This design was run with modified .lib files in place of the original ASAP7 PDK's. Gate delays, capacitances and power were changed (see the excerpt below), so these are not the results of the original ASAP7. The PDK's .lef, .gds and wire RC files are unchanged.

$ cat src/rtl/alu_pkg.sv
// alu_pkg: shared definitions for the ID/EX ALU issue stage.
//  - ALU operation codes seen by the combinational ALU
//  - opcode / funct encodings of the supported instruction subset
//  - decoded-control struct produced by alu_ctl_decode
package alu_pkg;

  // ALU operation codes
  localparam logic [3:0] ALU_AND = 4'd0;
  localparam logic [3:0] ALU_OR  = 4'd1;
  localparam logic [3:0] ALU_ADD = 4'd2;
  localparam logic [3:0] ALU_SLL = 4'd3;
  localparam logic [3:0] ALU_SUB = 4'd6;
  localparam logic [3:0] ALU_SLT = 4'd7;
  localparam logic [3:0] ALU_NOR = 4'd12;

  // Primary opcodes (instr[31:26])
  localparam logic [5:0] OP_RTYPE = 6'h00;
  localparam logic [5:0] OP_BEQ   = 6'h04;
  localparam logic [5:0] OP_ADDI  = 6'h08;
  localparam logic [5:0] OP_ADDIU = 6'h09;
  localparam logic [5:0] OP_SLTI  = 6'h0A;
  localparam logic [5:0] OP_ANDI  = 6'h0C;
  localparam logic [5:0] OP_ORI   = 6'h0D;
  localparam logic [5:0] OP_LW    = 6'h23;
  localparam logic [5:0] OP_SW    = 6'h2B;

  // R-type funct codes (instr[5:0])
  localparam logic [5:0] FN_SLL  = 6'h00;
  localparam logic [5:0] FN_ADD  = 6'h20;
  localparam logic [5:0] FN_ADDU = 6'h21;
  localparam logic [5:0] FN_SUB  = 6'h22;
  localparam logic [5:0] FN_SUBU = 6'h23;
  localparam logic [5:0] FN_AND  = 6'h24;
  localparam logic [5:0] FN_OR   = 6'h25;
  localparam logic [5:0] FN_NOR  = 6'h27;
  localparam logic [5:0] FN_SLT  = 6'h2A;

  // Second ALU operand source
  typedef enum logic [1:0] {
    IMM_NONE = 2'd0,  // forwarded rt
    IMM_SEXT = 2'd1,  // sign-extended imm16
    IMM_ZEXT = 2'd2   // zero-extended imm16
  } imm_sel_e;

  // Write-back register field
  typedef enum logic {
    DST_RT = 1'b0,
    DST_RD = 1'b1
  } dst_sel_e;

  typedef struct packed {
    logic [3:0] aluctl;
    imm_sel_e   imm_sel;
    logic       regwrite;
    logic       memread;
    logic       memwrite;
    dst_sel_e   dst_sel;
    logic       use_rs;    // rs is a real source (for load-use detection)
    logic       use_rt;    // rt is a real source
    logic       is_sll;    // shift: operand 1 comes from rt
    logic       legal;
  } dec_ctl_t;

endpackage

$ cat src/rtl/alu_ctl_decode.sv
// alu_ctl_decode: combinational opcode/funct decoder.
// Ports:
//  opcode  in  6          instr[31:26]
//  funct   in  6          instr[5:0]
//  ctl     out dec_ctl_t  ALU code, operand/dest selects, memory and write-back
//                         enables, source usage and legality
// Unsupported encodings return legal=0 with every enable cleared.
module alu_ctl_decode
  import alu_pkg::*;
(
  input  logic [5:0] opcode,
  input  logic [5:0] funct,
  output dec_ctl_t   ctl
);

  always_comb begin
    ctl          = '0;
    ctl.imm_sel  = IMM_NONE;
    ctl.dst_sel  = DST_RT;
    ctl.legal    = 1'b1;
    ctl.regwrite = 1'b1;
    ctl.use_rs   = 1'b1;
    unique case (opcode)
      OP_RTYPE: begin
        ctl.dst_sel = DST_RD;
        ctl.use_rt  = 1'b1;
        case (funct)
          FN_ADD, FN_ADDU: ctl.aluctl = ALU_ADD;
          FN_SUB, FN_SUBU: ctl.aluctl = ALU_SUB;
          FN_AND:          ctl.aluctl = ALU_AND;
          FN_OR:           ctl.aluctl = ALU_OR;
          FN_NOR:          ctl.aluctl = ALU_NOR;
          FN_SLT:          ctl.aluctl = ALU_SLT;
          FN_SLL: begin
            ctl.aluctl = ALU_SLL;
            ctl.is_sll = 1'b1;
            ctl.use_rs = 1'b0;
          end
          default:         ctl.legal  = 1'b0;
        endcase
      end
      OP_ADDI, OP_ADDIU: begin
        ctl.aluctl  = ALU_ADD;
        ctl.imm_sel = IMM_SEXT;
      end
      OP_SLTI: begin
        ctl.aluctl  = ALU_SLT;
        ctl.imm_sel = IMM_SEXT;
      end
      OP_ANDI: begin
        ctl.aluctl  = ALU_AND;
        ctl.imm_sel = IMM_ZEXT;
      end
      OP_ORI: begin
        ctl.aluctl  = ALU_OR;
        ctl.imm_sel = IMM_ZEXT;
      end
      OP_LW: begin
        ctl.aluctl  = ALU_ADD;
        ctl.imm_sel = IMM_SEXT;
        ctl.memread = 1'b1;
      end
      OP_SW: begin
        ctl.aluctl   = ALU_ADD;
        ctl.imm_sel  = IMM_SEXT;
        ctl.memwrite = 1'b1;
        ctl.regwrite = 1'b0;
        ctl.use_rt   = 1'b1;
      end
      OP_BEQ: begin
        ctl.aluctl   = ALU_SUB;
        ctl.regwrite = 1'b0;
        ctl.use_rt   = 1'b1;
      end
      default: ctl.legal = 1'b0;
    endcase

    // Illegal encodings behave as a bubble: no enables, no sources.
    if (!ctl.legal) begin
      ctl.regwrite = 1'b0;
      ctl.use_rs   = 1'b0;
      ctl.use_rt   = 1'b0;
      ctl.aluctl   = ALU_AND;
    end
  end

endmodule

$ cat src/rtl/alu_issue_stage.sv
// alu_issue_stage: ID/EX stage in front of the combinational ALU.
// Decodes the ID instruction, forwards rs/rt (EX > MEM > WB > regfile),
// detects load-use hazards and registers operands/control for EX.
// Ports:
//  clk, reset                      clock, synchronous active-high reset
//  id_*                            instruction fields and regfile read data
//  alu_result                      ALU output of the instruction now in EX
//  mem_regwrite/mem_rd/mem_result  MEM-stage writeback candidate
//  wb_regwrite/wb_rd/wb_result     WB-stage writeback candidate
//  flush                           kill the ID instruction
//  ex_stall                        hold the EX register
//  hazard_stall                    comb: load-use, freeze PC and IF/ID
//  ex_valid, Aluctl, shamt, input1, input2, ex_store_data, ex_dest,
//  ex_regwrite, ex_memread, ex_memwrite, ex_illegal   EX register outputs
module alu_issue_stage
  import alu_pkg::*;
#(
  parameter int XLEN  = 32,
  parameter int REG_W = 5
) (
  input  logic             clk,
  input  logic             reset,
  input  logic             id_valid,
  input  logic [5:0]       id_opcode,
  input  logic [5:0]       id_funct,
  input  logic [4:0]       id_shamt,
  input  logic [REG_W-1:0] id_rs,
  input  logic [REG_W-1:0] id_rt,
  input  logic [REG_W-1:0] id_rd,
  input  logic [15:0]      id_imm16,
  input  logic [XLEN-1:0]  id_rs_data,
  input  logic [XLEN-1:0]  id_rt_data,
  input  logic [XLEN-1:0]  alu_result,
  input  logic             mem_regwrite,
  input  logic [REG_W-1:0] mem_rd,
  input  logic [XLEN-1:0]  mem_result,
  input  logic             wb_regwrite,
  input  logic [REG_W-1:0] wb_rd,
  input  logic [XLEN-1:0]  wb_result,
  input  logic             flush,
  input  logic             ex_stall,
  output logic             hazard_stall,
  output logic             ex_valid,
  output logic [3:0]       Aluctl,
  output logic [4:0]       shamt,
  output logic [XLEN-1:0]  input1,
  output logic [XLEN-1:0]  input2,
  output logic [XLEN-1:0]  ex_store_data,
  output logic [REG_W-1:0] ex_dest,
  output logic             ex_regwrite,
  output logic             ex_memread,
  output logic             ex_memwrite,
  output logic             ex_illegal
);

  dec_ctl_t dec;

  alu_ctl_decode u_decode (
    .opcode (id_opcode),
    .funct  (id_funct),
    .ctl    (dec)
  );

  // EX pipeline register
  logic             ex_valid_reg,    ex_valid_next;
  logic [3:0]       aluctl_reg,      aluctl_next;
  logic [4:0]       shamt_reg,       shamt_next;
  logic [XLEN-1:0]  input1_reg,      input1_next;
  logic [XLEN-1:0]  input2_reg,      input2_next;
  logic [XLEN-1:0]  store_data_reg,  store_data_next;
  logic [REG_W-1:0] ex_dest_reg,     ex_dest_next;
  logic             ex_regwrite_reg, ex_regwrite_next;
  logic             ex_memread_reg,  ex_memread_next;
  logic             ex_memwrite_reg, ex_memwrite_next;
  logic             ex_illegal_reg,  ex_illegal_next;

  // Per-source forwarding and hazard compare; slot 0 = rs, slot 1 = rt.
  logic [1:0][REG_W-1:0] src_idx;
  logic [1:0][XLEN-1:0]  src_rf;
  logic [1:0][XLEN-1:0]  src_fwd;
  logic [1:0]            src_used;
  logic [1:0]            src_hit;

  assign src_idx  = {id_rt, id_rs};
  assign src_rf   = {id_rt_data, id_rs_data};
  assign src_used = {dec.use_rt, dec.use_rs};

  genvar gi;
  generate
    for (gi = 0; gi < 2; gi++) begin : g_src
      logic nz, ex_fwd, mem_fwd, wb_fwd;
      // r0 is hard-wired zero, so it is never taken from a later stage.
      assign nz      = |src_idx[gi];
      // A load in EX has no result yet; that case is the load-use stall.
      assign ex_fwd  = nz & ex_valid_reg & ex_regwrite_reg & ~ex_memread_reg &
                       (ex_dest_reg == src_idx[gi]);
      assign mem_fwd = nz & mem_regwrite & (mem_rd == src_idx[gi]);
      assign wb_fwd  = nz & wb_regwrite & (wb_rd == src_idx[gi]);
      assign src_fwd[gi] = ex_fwd  ? alu_result :
                           mem_fwd ? mem_result :
                           wb_fwd  ? wb_result  : src_rf[gi];
      assign src_hit[gi] = id_valid & src_used[gi] & ex_valid_reg & ex_memread_reg &
                           (|ex_dest_reg) & (ex_dest_reg == src_idx[gi]);
    end
  endgenerate

  // flush does not mask the stall: the front end must still hold.
  assign hazard_stall = |src_hit;

  logic [XLEN-1:0] imm_ext;
  logic            issue;

  assign imm_ext = (dec.imm_sel == IMM_ZEXT) ? {{(XLEN-16){1'b0}}, id_imm16}
                                             : {{(XLEN-16){id_imm16[15]}}, id_imm16};
  assign issue   = id_valid & ~flush & ~hazard_stall & dec.legal;

  always_comb begin
    ex_valid_next    = 1'b0;
    aluctl_next      = '0;
    shamt_next       = '0;
    input1_next      = '0;
    input2_next      = '0;
    store_data_next  = '0;
    ex_dest_next     = '0;
    ex_regwrite_next = 1'b0;
    ex_memread_next  = 1'b0;
    ex_memwrite_next = 1'b0;
    // Illegal encodings are reported unless the slot was flushed anyway.
    ex_illegal_next  = id_valid & ~flush & ~dec.legal;
    if (issue) begin
      ex_valid_next    = 1'b1;
      aluctl_next      = dec.aluctl;
      shamt_next       = dec.is_sll ? id_shamt : 5'd0;
      // Shifts operate on rt; operand 2 then simply carries rt as well.
      input1_next      = dec.is_sll ? src_fwd[1] : src_fwd[0];
      input2_next      = (dec.imm_sel == IMM_NONE) ? src_fwd[1] : imm_ext;
      store_data_next  = src_fwd[1];
      ex_dest_next     = (dec.dst_sel == DST_RD) ? id_rd : id_rt;
      ex_regwrite_next = dec.regwrite;
      ex_memread_next  = dec.memread;
      ex_memwrite_next = dec.memwrite;
    end
  end

  always_ff @(posedge clk) begin
    if (reset) begin
      ex_valid_reg    <= 1'b0;
      aluctl_reg      <= '0;
      shamt_reg       <= '0;
      input1_reg      <= '0;
      input2_reg      <= '0;
      store_data_reg  <= '0;
      ex_dest_reg     <= '0;
      ex_regwrite_reg <= 1'b0;
      ex_memread_reg  <= 1'b0;
      ex_memwrite_reg <= 1'b0;
      ex_illegal_reg  <= 1'b0;
    end else if (!ex_stall) begin
      ex_valid_reg    <= ex_valid_next;
      aluctl_reg      <= aluctl_next;
      shamt_reg       <= shamt_next;
      input1_reg      <= input1_next;
      input2_reg      <= input2_next;
      store_data_reg  <= store_data_next;
      ex_dest_reg     <= ex_dest_next;
      ex_regwrite_reg <= ex_regwrite_next;
      ex_memread_reg  <= ex_memread_next;
      ex_memwrite_reg <= ex_memwrite_next;
      ex_illegal_reg  <= ex_illegal_next;
    end
  end

  assign ex_valid      = ex_valid_reg;
  assign Aluctl        = aluctl_reg;
  assign shamt         = shamt_reg;
  assign input1        = input1_reg;
  assign input2        = input2_reg;
  assign ex_store_data = store_data_reg;
  assign ex_dest       = ex_dest_reg;
  assign ex_regwrite   = ex_regwrite_reg;
  assign ex_memread    = ex_memread_reg;
  assign ex_memwrite   = ex_memwrite_reg;
  assign ex_illegal    = ex_illegal_reg;

endmodule

$ cat config.mk
export PLATFORM = asap7
export DESIGN_NAME = alu_issue_stage
export DESIGN_NICKNAME = d
export VERILOG_FILES = /design/src/rtl/alu_pkg.sv /design/src/rtl/alu_ctl_decode.sv /design/src/rtl/alu_issue_stage.sv
export SDC_FILE = /design/constraint.sdc
export NUM_CORES = 1
export LEC_CHECK = 0
export ABC_AREA = 1
export BUFFER_PORTS_ARGS = -buffer_cell BUFx4_ASAP7_75t_R
export CAP_MARGIN = 40
export CORE_MARGIN = 2
export CORE_UTILIZATION = 29
export CORNER = WC
export CTS_CLUSTER_SIZE = 16
export DETAILED_ROUTE_END_ITERATION = 6
export GPL_ROUTABILITY_DRIVEN = 0
export PLACE_DENSITY = 0.58
export SKIP_CTS_REPAIR_TIMING = 1
export SLEW_MARGIN = 20
export SYNTH_ARGS = -nofsm -noshare
export SYNTH_HDL_FRONTEND = slang
export SYNTH_HIERARCHICAL = 1
export SYNTH_MINIMUM_KEEP_SIZE = 0
export SYNTH_SLANG_ARGS = --single-unit
export WC_NLDM_LIB_FILES = /design/modified/asap7sc7p5t_AO_RVT_SS_nldm_211120.lib /design/modified/asap7sc7p5t_INVBUF_RVT_SS_nldm_220122.lib /design/modified/asap7sc7p5t_OA_RVT_SS_nldm_211120.lib /design/modified/asap7sc7p5t_SIMPLE_RVT_SS_nldm_211120.lib /design/modified/asap7sc7p5t_SEQ_RVT_SS_nldm_220123.lib
$ cat constraint.sdc
# times in ps, capacitances in fF
create_clock -name clk -period 800 [get_ports clk]
set_clock_uncertainty 5 [all_clocks]
set_input_delay 40 -clock clk [delete_from_list [all_inputs] [get_ports clk]]
set_output_delay 40 -clock clk [all_outputs]
set_load 5 [all_outputs]
$ cat asap7_excerpts/config.mk
# Excerpt of asap7/config.mk
# A value set with ?= is a default, which the design's own settings replace.
export DONT_USE_CELLS          = *x1p*_ASAP7* *xp*_ASAP7*
export DONT_USE_CELLS          += SDF* ICG*
export PLACE_DENSITY ?= 0.60
export MIN_ROUTING_LAYER       ?= M2
export MIN_CLK_ROUTING_LAYER   ?= M4
export MAX_ROUTING_LAYER       ?= M7
$ cat asap7_excerpts/tech.lef
# Excerpt of asap7/lef/asap7_tech_1x_201209.lef
LAYER M1
  TYPE ROUTING ;
  DIRECTION VERTICAL ;
  PITCH 0.036 ;
  WIDTH 0.018 ;
END M1
LAYER M2
  TYPE ROUTING ;
  DIRECTION HORIZONTAL ;
  WIDTH 0.018 ;
  PITCH 0.045 0.036 ;
END M2
LAYER M3
  TYPE ROUTING ;
  DIRECTION VERTICAL ;
  PITCH 0.036 ;
  WIDTH 0.018 ;
END M3
LAYER M4
  TYPE ROUTING ;
  DIRECTION HORIZONTAL ;
  PITCH 0.048 ;
  WIDTH 0.024 ;
END M4
LAYER M5
  TYPE ROUTING ;
  DIRECTION VERTICAL ;
  PITCH 0.048 ;
  WIDTH 0.024 ;
END M5
LAYER M6
  TYPE ROUTING ;
  DIRECTION HORIZONTAL ;
  PITCH 0.064 ;
  WIDTH 0.032 ;
END M6
LAYER M7
  TYPE ROUTING ;
  DIRECTION VERTICAL ;
  PITCH 0.064 ;
  WIDTH 0.032 ;
  TYPE ROUTING ;
  DIRECTION VERTICAL ;
END M7
# Excerpt of asap7/lef/asap7sc7p5t_28_R_1x_220121a.lef
SITE asap7sc7p5t
  CLASS CORE ;
  SIZE 0.054 BY 0.270 ;
END asap7sc7p5t
$ cat asap7_excerpts/setRC.tcl
# Excerpt of asap7/setRC.tcl
# kohm/um and fF/um, for estimates until the routed wires are extracted.
set_layer_rc -layer M2 -resistance 4.62311E-02 -capacitance 1.84542E-01
set_layer_rc -layer M3 -resistance 3.63251E-02 -capacitance 1.53955E-01
set_layer_rc -layer M4 -resistance 2.03083E-02 -capacitance 1.89434E-01
set_layer_rc -layer M5 -resistance 1.93005E-02 -capacitance 1.71593E-01
set_layer_rc -layer M6 -resistance 1.18619E-02 -capacitance 1.76146E-01
set_layer_rc -layer M7 -resistance 1.25311E-02 -capacitance 1.47030E-01
set_wire_rc -signal -resistance 3.23151E-02 -capacitance 1.73323E-01
set_wire_rc -clock -resistance 5.13971E-02 -capacitance 1.44549E-01
$ cat asap7_excerpts/modified/cells.lib
/* Modified .lib (not the original ASAP7 values) */
/* An excerpt, not the whole library; the values are the modified ones that the flow read. Cells:
   for some kinds of gate, the type with the most total area after synthesis. Some cells of the
   worst setup path after synthesis are included. Some of that path's arcs have their delay table,
   with only the index points near the path's slews and loads. Further tables are examples, with
   their first few index points only. All files have the units and conditions of the first. Other
   cells, attributes and tables are omitted. */
/* /design/modified/asap7sc7p5t_AO_RVT_SS_nldm_211120.lib (modified) */
library (asap7sc7p5t_AO_RVT_SS_nldm_211120) {
  delay_model : table_lookup;
  capacitive_load_unit (1,ff);
  leakage_power_unit : "1pW";
  time_unit : "1ps";
  voltage_unit : "1V";
  nom_voltage : 0.63;
  lu_table_template (delay_template_7x7_x1) {
    variable_1 : input_net_transition;
    variable_2 : total_output_net_capacitance;
  }
  power_lut_template (power_template_7x7_x1) {
    variable_1 : input_transition_time;
    variable_2 : total_output_net_capacitance;
  }
  cell (AOI21x1_ASAP7_75t_R) {
    area : 0.11664;
    leakage_power () {
      value : 2821.68;
    }
    pin (Y) {
      direction : output;
      function : "(!A1 * !B) + (!A2 * !B)";
      timing () {
        related_pin : "A2";
        timing_sense : negative_unate;
        timing_type : combinational;
        cell_rise (delay_template_7x7_x1) {
          index_1 ("20, 40");
          index_2 ("0.72, 1.44, 2.88, 5.76");
          values ( \
            "21.0808, 26.2572, 36.6029, 57.0651", \
            "25.5832, 31.5809, 42.2448, 62.7163" \
          );
        }
      }
      internal_power () {
        related_pin : "B";
        when : "(!A1 * !A2)";
        rise_power (power_template_7x7_x1) {
          index_1 ("5, 10, 20");
          index_2 ("0.36, 0.72, 1.44");
          values ( \
            "0.252822, 0.255917, 0.258929", \
            "0.248464, 0.250106, 0.254368", \
            "0.243436, 0.245052, 0.246935" \
          );
        }
      }
    }
    pin (A1) {
      direction : input;
      capacitance : 1.1221;
    }
    pin (A2) {
      direction : input;
      capacitance : 0.965034;
    }
    pin (B) {
      direction : input;
      capacitance : 1.16232;
    }
  }
}
/* /design/modified/asap7sc7p5t_INVBUF_RVT_SS_nldm_220122.lib (modified) */
library (asap7sc7p5t_INVBUF_RVT_SS_nldm_211120) {
  lu_table_template (delay_template_7x7_x1) {
    variable_1 : input_net_transition;
    variable_2 : total_output_net_capacitance;
  }
  power_lut_template (power_template_7x7_x1) {
    variable_1 : input_transition_time;
    variable_2 : total_output_net_capacitance;
  }
  cell (BUFx2_ASAP7_75t_R) {
    area : 0.0729;
    leakage_power () {
      value : 3715.22;
    }
    pin (Y) {
      direction : output;
      function : "A";
      timing () {
        related_pin : "A";
        timing_sense : positive_unate;
        timing_type : combinational;
        cell_fall (delay_template_7x7_x1) {
          index_1 ("20, 40, 80");
          index_2 ("2.88, 5.76, 11.52, 23.04");
          values ( \
            "49.2652, 59.6144, 78.6121, 115.456", \
            "58.4856, 68.7937, 87.5943, 124.352", \
            "73.4268, 84.1316, 103.232, 139.943" \
          );
        }
      }
    }
    pin (A) {
      direction : input;
      capacitance : 0.683775;
    }
  }
  cell (INVx1_ASAP7_75t_R) {
    area : 0.04374;
    leakage_power () {
      value : 707.158;
    }
    pin (Y) {
      direction : output;
      function : "!A";
      internal_power () {
        related_pin : "A";
        rise_power (power_template_7x7_x1) {
          index_1 ("5, 10");
          index_2 ("0.72, 1.44");
          values ( \
            "0.0920433, 0.0934642", \
            "0.0894121, 0.0914374" \
          );
        }
      }
    }
    pin (A) {
      direction : input;
      capacitance : 0.607704;
    }
  }
  cell (INVx3_ASAP7_75t_R) {
    area : 0.0729;
    pin (Y) {
      direction : output;
      function : "!A";
      timing () {
        related_pin : "A";
        timing_sense : negative_unate;
        timing_type : combinational;
        cell_fall (delay_template_7x7_x1) {
          index_1 ("40, 80");
          index_2 ("2.88, 5.76");
          values ( \
            "19.5175, 26.2252", \
            "26.2912, 36.0137" \
          );
        }
      }
    }
    pin (A) {
      direction : input;
      capacitance : 1.72428;
    }
  }
}
/* /design/modified/asap7sc7p5t_OA_RVT_SS_nldm_211120.lib (modified) */
library (asap7sc7p5t_OA_RVT_SS_nldm_211120) {
  lu_table_template (delay_template_7x7_x1) {
    variable_1 : input_net_transition;
    variable_2 : total_output_net_capacitance;
  }
  cell (OA21x2_ASAP7_75t_R) {
    area : 0.10206;
    leakage_power () {
      value : 3119.6;
    }
    pin (Y) {
      direction : output;
      function : "(A1 * B) + (A2 * B)";
      timing () {
        related_pin : "A1";
        timing_sense : positive_unate;
        timing_type : combinational;
        cell_rise (delay_template_7x7_x1) {
          index_1 ("5, 10");
          index_2 ("1.44, 2.88");
          values ( \
            "51.6374, 61.5591", \
            "54.2556, 64.191" \
          );
        }
      }
    }
    pin (A1) {
      direction : input;
      capacitance : 0.600216;
    }
    pin (A2) {
      direction : input;
      capacitance : 0.635221;
    }
    pin (B) {
      direction : input;
      capacitance : 0.621981;
    }
  }
}
/* /design/modified/asap7sc7p5t_SIMPLE_RVT_SS_nldm_211120.lib (modified) */
library (asap7sc7p5t_SIMPLE_RVT_SS_nldm_211120) {
  lu_table_template (delay_template_7x7_x1) {
    variable_1 : input_net_transition;
    variable_2 : total_output_net_capacitance;
  }
  cell (AND2x2_ASAP7_75t_R) {
    area : 0.08748;
    leakage_power () {
      value : 3974.89;
    }
    pin (Y) {
      direction : output;
      function : "(A * B)";
      timing () {
        related_pin : "A";
        timing_sense : positive_unate;
        timing_type : combinational;
        cell_rise (delay_template_7x7_x1) {
          index_1 ("5, 10");
          index_2 ("1.44, 2.88");
          values ( \
            "37.681, 45.2365", \
            "39.5799, 47.1316" \
          );
        }
      }
    }
    pin (A) {
      direction : input;
      capacitance : 0.626494;
    }
    pin (B) {
      direction : input;
      capacitance : 0.686543;
    }
  }
  cell (NAND2x1_ASAP7_75t_R) {
    area : 0.08748;
    leakage_power () {
      value : 1285.07;
    }
    pin (Y) {
      direction : output;
      function : "(!A) + (!B)";
      timing () {
        related_pin : "B";
        timing_sense : negative_unate;
        timing_type : combinational;
        cell_rise (delay_template_7x7_x1) {
          index_1 ("20, 40");
          index_2 ("0.72, 1.44");
          values ( \
            "19.1273, 24.3285", \
            "25.185, 32.0326" \
          );
        }
      }
    }
    pin (A) {
      direction : input;
      capacitance : 1.3411;
    }
    pin (B) {
      direction : input;
      capacitance : 1.34044;
    }
  }
  cell (NOR2x1_ASAP7_75t_R) {
    area : 0.08748;
    leakage_power () {
      value : 2326.35;
    }
    pin (Y) {
      direction : output;
      function : "(!A * !B)";
      timing () {
        related_pin : "B";
        timing_sense : negative_unate;
        timing_type : combinational;
        cell_rise (delay_template_7x7_x1) {
          index_1 ("20, 40, 80");
          index_2 ("0.72, 1.44, 2.88, 5.76");
          values ( \
            "17.1744, 22.097, 31.8459, 50.953", \
            "21.3129, 27.9364, 38.4387, 57.5286", \
            "26.433, 35.1443, 49.3605, 71.0568" \
          );
        }
      }
    }
    pin (A) {
      direction : input;
      capacitance : 1.27868;
    }
    pin (B) {
      direction : input;
      capacitance : 1.29969;
    }
  }
  cell (OR4x1_ASAP7_75t_R) {
    area : 0.10206;
    leakage_power () {
      value : 1972.93;
    }
    pin (Y) {
      direction : output;
      function : "(A) + (B) + (C) + (D)";
      timing () {
        related_pin : "B";
        timing_sense : positive_unate;
        timing_type : combinational;
        cell_fall (delay_template_7x7_x1) {
          index_1 ("10, 20");
          index_2 ("0.72, 1.44");
          values ( \
            "67.5304, 75.3655", \
            "69.7452, 77.5872" \
          );
        }
      }
    }
    pin (A) {
      direction : input;
      capacitance : 0.792203;
    }
    pin (B) {
      direction : input;
      capacitance : 0.729128;
    }
    pin (C) {
      direction : input;
      capacitance : 0.72337;
    }
    pin (D) {
      direction : input;
      capacitance : 0.750673;
    }
  }
  cell (XNOR2x2_ASAP7_75t_R) {
    area : 0.16038;
    leakage_power () {
      value : 4001.55;
    }
    pin (Y) {
      direction : output;
      function : "(A * B) + (!A * !B)";
      timing () {
        related_pin : "A";
        timing_sense : positive_unate;
        timing_type : combinational;
        when : "B";
        cell_rise (delay_template_7x7_x1) {
          index_1 ("5, 10, 20");
          index_2 ("1.44, 2.88");
          values ( \
            "29.6478, 35.1193", \
            "30.8782, 36.3517", \
            "33.3033, 38.7667" \
          );
        }
      }
    }
    pin (A) {
      direction : input;
      capacitance : 1.20894;
    }
    pin (B) {
      direction : input;
      capacitance : 1.15078;
    }
  }
}
/* /design/modified/asap7sc7p5t_SEQ_RVT_SS_nldm_220123.lib (modified) */
library (asap7sc7p5t_SEQ_RVT_SS_nldm_220123) {
  lu_table_template (delay_template_7x7) {
    variable_1 : input_net_transition;
    variable_2 : total_output_net_capacitance;
  }
  power_lut_template (passive_power_template_7x1) {
    variable_1 : input_transition_time;
  }
  cell (DFFHQNx1_ASAP7_75t_R) {
    area : 0.2916;
    leakage_power () {
      value : 3651.96;
    }
    pin (QN) {
      direction : output;
      function : "IQN";
      timing () {
        related_pin : "CLK";
        timing_sense : non_unate;
        timing_type : rising_edge;
        cell_rise (delay_template_7x7) {
          index_1 ("5, 10");
          index_2 ("0.72, 1.44, 2.88");
          values ( \
            "88.1837, 97.9644, 113.98", \
            "90.4966, 100.271, 116.294" \
          );
        }
      }
    }
    pin (CLK) {
      direction : input;
      capacitance : 0.585096;
      internal_power () {
        when : "(!D * !QN)";
        fall_power (passive_power_template_7x1) {
          index_1 ("5, 10");
          values ( \
            "0.47838, 0.476151" \
          );
        }
      }
    }
    pin (D) {
      direction : input;
      capacitance : 0.687391;
    }
    ff (IQN,IQNN) {
      clocked_on : "CLK";
      next_state : "!D";
    }
  }
}
# results with the modified .lib
After elaboration in Yosys (flattened, before gate mapping):

Cells that the tools add are included.

* output and inout bits: 116
* bits of input ports: 225
* register bits: 115
* word-level logic and storage cells: 121

* multiplexer cells: 37
* bitwise operators: 34
* reductions and logical operators: 16
* equality and inequality tests: 23

Operator list (count)
* 32-bit 2-to-1 mux: 12
* 6-bit equality test, second input constant: 10
* 1-bit bitwise AND: 30
* 5-bit equality test: 6
* 6-bit by 4-bit equality test with 1-bit output, second input constant: 5
* 4-bit one-hot mux with 6 select lines: 1
* 5-bit 2-to-1 mux: 4
* 4-bit one-hot mux with 5 select lines: 1
* 5-bit OR reduction: 4
* 1-bit 2-to-1 mux: 13
* 6-bit zero test: 2
* 2-bit OR reduction: 5
* 9-bit OR reduction: 1
* 4-bit 2-to-1 mux: 2
* 8-bit OR reduction: 1
* 6-bit by 3-bit equality test with 1-bit output, second input constant: 1
* 2-bit 2-to-1 mux: 2
* 1-bit NOT: 4
* 2-bit one-hot mux with 2 select lines: 1
* 4-bit OR reduction: 1
* 3-bit OR reduction: 1
* 2-bit equality test, second input constant: 1
* 2-bit zero test: 1
* 1-bit one-hot mux with 2 select lines: 1

Depth between registers and ports, before layout:

* depth after elaboration: 15
* gate-level depth with buffers: 18

By module:

The synthesis kept the hierarchy.

By module, submodules not included
* alu_issue_stage: area each 161.794 um2, cells each 1521, seq. area each 33.534 um2, instances 1
* alu_ctl_decode: area each 7.086 um2, cells each 71, seq. area each 0.000 um2, instances 1

Worst setup path before layout:

Ideal clock, no wire load.

* path type: input to register
* from: input id_funct[1]
* to: register input1_reg[15] (netlist: input1[15])
* required time: 756.3 ps
* cell stages on the path: 18
* setup time: 38.7 ps
* setup slack: 66.8 ps
* data arrival time: 689.5 ps
* buffers on the path: 4
* cell sequence: BUFx6f > NOR2x2 > NAND2x1 > NOR2x1 > NOR2x1 > AOI21x1 > NOR2x2 > NAND2x1 > INVx1 > OR4x1 > BUFx2 > NOR2x2 > INVx3 > BUFx12f > BUFx6f > NOR2x1 > AOI21x1 > AOI21x1

RTL lines
* start: declaration: RTL line alu_issue_stage.sv:25 `input logic [5:0] id_funct,`
* end signal: assignment: RTL line alu_issue_stage.sv:162 `input1_reg <= input1_next;`
* end: declaration: RTL line alu_issue_stage.sv:68 `logic [XLEN-1:0] input1_reg, input1_next;`

Worst setup path in the final report:

* from: register ex_dest_reg[4] (netlist: ex_dest[4])
* to: register input2_reg[19] (netlist: input2[19])

* word-level cells in the longest chain between the ends: 8
* elaborated cells on any way between the ends: 15
* classes of those cells: eq/ne (2); mux (3); bitwise (8); reduce/logical (2)

Ends and longest elaborated chain
* start: declaration: RTL line alu_issue_stage.sv:71 `logic [REG_W-1:0] ex_dest_reg, ex_dest_next;`
* start signal: assignment: RTL line alu_issue_stage.sv:165 `ex_dest_reg <= ex_dest_next;`
* 5-bit OR reduction: RTL line alu_issue_stage.sv:103 `(|ex_dest_reg) & (ex_dest_reg == src_idx[gi]);`
* 1-bit bitwise AND: RTL line alu_issue_stage.sv:102 `assign src_hit[gi] = id_valid & src_used[gi] & ex_valid_reg & ex_memread_reg &`
* 1-bit bitwise AND: RTL line alu_issue_stage.sv:103
* 2-bit OR reduction: RTL line alu_issue_stage.sv:108 `assign hazard_stall = |src_hit;`
* 1-bit NOT: RTL line alu_issue_stage.sv:115 `assign issue = id_valid & ~flush & ~hazard_stall & dec.legal;`
* 1-bit bitwise AND (2 in a row): RTL line alu_issue_stage.sv:115
* 32-bit 2-to-1 mux (*): RTL line alu_issue_stage.sv:130 `if (issue) begin`
* end signal: assignment: RTL line alu_issue_stage.sv:163 `input2_reg <= input2_next;`
* end: declaration: RTL line alu_issue_stage.sv:69 `logic [XLEN-1:0] input2_reg, input2_next;`

Every way passes the cells marked *; elsewhere a longest branch is shown, timed or not.
A chain may end at the register's enable or synchronous reset.

Use of the excerpt's cells after synthesis:

Instances and area
* AOI21x1: count 353, area 41.174 um2
* DFFHQNx1: count 115, area 33.534 um2
* INVx1: count 400, area 17.496 um2
* NAND2x1: count 199, area 17.409 um2
* NOR2x1: count 134, area 11.722 um2
* BUFx2: count 78, area 5.686 um2
* XNOR2x2: count 27, area 4.330 um2
* AND2x2: count 44, area 3.849 um2
* OR4x1: count 4, area 0.408 um2
* INVx3: count 2, area 0.146 um2
* OA21x2: count 1, area 0.102 um2
* other types (19): count 235, area 33.024 um2
* all cells: count 1592, area 168.880 um2

Slew, load and delay along the worst setup path after synthesis:

Ideal clock, no wire load.

* path type: input to register
* arrival at the input port: 40.0 ps

Arc by arc
* BUFx6f: timing arc A -> Y, transitions fall -> fall, input slew 0.0 ps, fanout 6, load capacitance 7.94 fF, arc delay 35.6 ps
* NOR2x2: timing arc A -> Y, transitions fall -> rise, input slew 27.0 ps, fanout 1, load capacitance 1.34 fF, arc delay 19.9 ps
* NAND2x1: timing arc B -> Y, transitions rise -> fall, input slew 20.0 ps, fanout 1, load capacitance 1.30 fF, arc delay 18.1 ps
* NOR2x1: timing arc B -> Y, transitions fall -> rise, input slew 21.7 ps, fanout 2, load capacitance 1.87 fF, arc delay 25.5 ps
* NOR2x1: timing arc A -> Y, transitions rise -> fall, input slew 36.3 ps, fanout 2, load capacitance 2.26 fF, arc delay 32.5 ps
* AOI21x1: timing arc A2 -> Y, transitions fall -> rise, input slew 36.0 ps, fanout 1, load capacitance 2.62 fF, arc delay 39.2 ps
* NOR2x2: timing arc B -> Y, transitions rise -> fall, input slew 58.0 ps, fanout 5, load capacitance 4.84 fF, arc delay 38.1 ps
* NAND2x1: timing arc B -> Y, transitions fall -> rise, input slew 39.6 ps, fanout 2, load capacitance 1.34 fF, arc delay 31.0 ps
* INVx1: timing arc A -> Y, transitions rise -> fall, input slew 44.8 ps, fanout 1, load capacitance 0.73 fF, arc delay 18.8 ps
* OR4x1: timing arc B -> Y, transitions fall -> fall, input slew 19.0 ps, fanout 1, load capacitance 0.68 fF, arc delay 69.1 ps
* BUFx2: timing arc A -> Y, transitions fall -> fall, input slew 27.8 ps, fanout 7, load capacitance 8.36 fF, arc delay 71.7 ps
* NOR2x2: timing arc A -> Y, transitions fall -> rise, input slew 63.0 ps, fanout 8, load capacitance 7.39 fF, arc delay 49.5 ps
* INVx3: timing arc A -> Y, transitions rise -> fall, input slew 67.6 ps, fanout 2, load capacitance 3.73 fF, arc delay 26.8 ps
* BUFx12f: timing arc A -> Y, transitions fall -> fall, input slew 28.4 ps, fanout 10, load capacitance 16.33 fF, arc delay 49.6 ps
* BUFx6f: timing arc A -> Y, transitions fall -> fall, input slew 29.3 ps, fanout 10, load capacitance 12.64 fF, arc delay 55.0 ps
* NOR2x1: timing arc B -> Y, transitions fall -> rise, input slew 37.3 ps, fanout 1, load capacitance 1.11 fF, arc delay 24.2 ps
* AOI21x1: timing arc A1 -> Y, transitions rise -> fall, input slew 30.8 ps, fanout 1, load capacitance 1.12 fF, arc delay 23.3 ps
* AOI21x1: timing arc A1 -> Y, transitions fall -> rise, input slew 27.7 ps, fanout 1, load capacitance 0.69 fF, arc delay 21.4 ps

* data arrival time: 689.5 ps
* required time: 756.3 ps
* setup slack: 66.8 ps

# results with the modified .lib
==> results.yml <==
clock_tree:
  clock_latency_ps: 180
  cts.sinks: 115
  cts_buffers: 17
  clkTransAtPathRegs_ps: 30
  cts.htree.levels: 4
  tritoncts: "built"
  clk_path_buf_depth: 2
  cts_root_buf: "BUFx8"
setup_path:
  path_cells: "XNOR2x2 > NOR3x1 > NAND2x1 > NOR2x2 > BUFx2 > AOI211x1 > NAND3x1 > AOI21x1 > BUFx2"
  critPathArrivalTime_ps: 909
  cp_slowest_cell: "DFFHQNx1"
  startpoint_type: "register"
  worst-setup-path-type: "register to register"
  path_delay_family: "simple AND/OR/NAND/NOR gates"
  cp_max_fo: 16
  path_buf_inv: 2
  end_kind: "register"
  max_stage_delay_ps: 143
  crit_path_frequent_cell: "BUFx2"
  cp.required_ps: 961
timing:
  slew_viol_final: 0
  worst_pin_slew_ps: 261.9
  rsz0062_at_grt: "false"
  fmax_mhz: 1338
  layout_setup_ws_ps: 52.80
  maxSlewHeadroom_pct: 18.14
  finalSetupTns_ps: 0
  finalCritPeriodShare_pct: 93.40
  hold_viol: 0
  fin_crit_ps: 747.2
  setup_viol_count_final: 0
synth:
  seq_area_frac_synth_pct: 19.86
  synth.area.top_cells: "AOI21x1 24%, DFFHQNx1 20%, INVx1 10%"
  synth.largest_area_cell: "AOI21x1"
  synth_area_sq_um: 168.9
  synth.distinct_cells: 30
  async_reset_ff_share_pct: 0
  avgSynthCellArea_sq_um: 0.1061
  netlist_instances: 1592
  yosys.area.top_type_share_pct: 24.38
  syn_nets: 1817
  ys.flop_type: "DFFHQNx1"
  ys_ff_latch: 115
  yosys_warnings: 33
layout:
  diodes: 0
  drive_gt1_share_pct: 31.78
  final_cell_mix: "399 x INVx1, 353 x AOI21x1, 338 x BUFx4"
  area_growth_pct: 34.14
  final_common_cell: "INVx1"
  final_nets: 2251
placed_design:
  hpwl_um: 4459
  pre_cts_ws_ps: 28.54
  numPortBuffers: 340
route:
  via_per_inst: 6.487
  drc: 0
  drt-initial-drc-count: 216
  wl_m4_um: 563
  via_count: 14370
  routed-wl-m3_um: 2645
  wl_m2_um: 2089
  routed_wl_um: 5644
  ant_nets: 0
  drtPass1Iterations: 4
  wl_per_cell_um: 2.548
power:
  total_power_uw: 514.0
  ir_drop_mv: 1.784
  cellLeakagePower_uw: 5.287
  power.density_mw_per_mm2: 2269
floorplan:
  start_util_pct: 29.58
  die_h_um: 28.13
  io_pins: 341
  rows: 88
  dieArea_sq_um: 791.4
  fp.dieW_um: 28.13
  core_sq_um: 571.0
global_route:
  grt_pass1_wl_um: 8143
  overflow: 0
  grt_pass1_vias: 13360
  grtUsageTotal_pct: 8.371
  grt_max_degree: 65
status:
  status: "finished, final reports clean"
min_path:
  hp-class: "primary input to register"
flow_run:
  max-cap-violations: 0
## cells in the mapped netlist (3+ instances only)
master	n
NAND2x2	4
NAND2x1	199
BUFx12f	3
NOR2x2	6
NAND3x1	93
INVx1	400
BUFx2	78
NOR2x1	134
BUFx3	21
AND2x2	44
OR4x1	4
NOR3x1	6
AOI21x1	353
AO21x1	30
XNOR2x2	27
BUFx6f	4
DFFHQNx1	115
AOI211x1	8
AOI22x1	46
## layer usage
metal | vias to the layer above | track usage [%] | share of wire, %
M6 | 0 | 0 | 0
M4 | 211 | 4.314 | 10
M7 | - | 0 | 0
M5 | 0 | 3.613 | 6.1
M2 | 7685 | 17.03 | 37
M1 | 5748 | - | -
M3 | 724 | 16.11 | 47
## cell families after synthesis
kind of cell,share of synthesized area [%]
AO/OA/AOI/OAI,30.80
XOR/XNOR,2.564
buffers and inverters,15.90
flip-flops,19.86
AND/OR/NAND/NOR,30.88
## worst paths after layout
kind	to	slack (ps)	from	cells past startpoint
setup reg to reg	input2[19]	53	ex_dest[4]	9
hold reg to reg	Aluctl[1]	116	Aluctl[1]	3
hold / removal	input1[28]	1	alu_result[28]	6
setup / recovery	input2[19]	53	ex_dest[4]	9
## worst reg2reg max path, stage delays in order (launching register included)
cell and delay (ps):
DFFHQNx1 143, XNOR2x2 72, NOR3x1 38, NAND2x1 40, NOR2x2 40, BUFx2 117
AOI211x1 127, NAND3x1 69, AOI21x1 28, BUFx2 55
## area by class of cell
cell class / count / area (sq um)
Timing Repair Buffer: 522 / 52.85
Inverter: 405 / 17.92
Multi-Input combinational cell: 965 / 108.5
Sequential cell: 115 / 33.53
Clock buffer: 23 / 6.882
Tap cell: 176 / 5.132
Clock inverter: 9 / 1.735
Fill cell: 3028 / 344.4
## power breakdown
part | switching [uW] | leakage (uW) | internal [uW]
clock network | 97.0 | 0.313 | 141
registers | 0.302 | 0.335 | 143
logic | 75.8 | 4.64 | 51.5
total | 173 | 5.29 | 336
## through the flow
step / cell area (sq um) / std cells / hold slack (ps) / utilization (%)
floorplan: 168.9 / 1592 / 59.26 / -
global placement: 204.4 / 2035 / 112.3 / 35.79
detailed placement: 204.4 / 2035 / 111.9 / 35.79
CTS: 213.0 / 2067 / -84.02 / 37.30
global route: 226.5 / 2215 / 1.067 / 39.68
finish: 226.5 / 2215 / 1.496 / 39.68
Note: power is estimated with default switching activity, not from simulation.
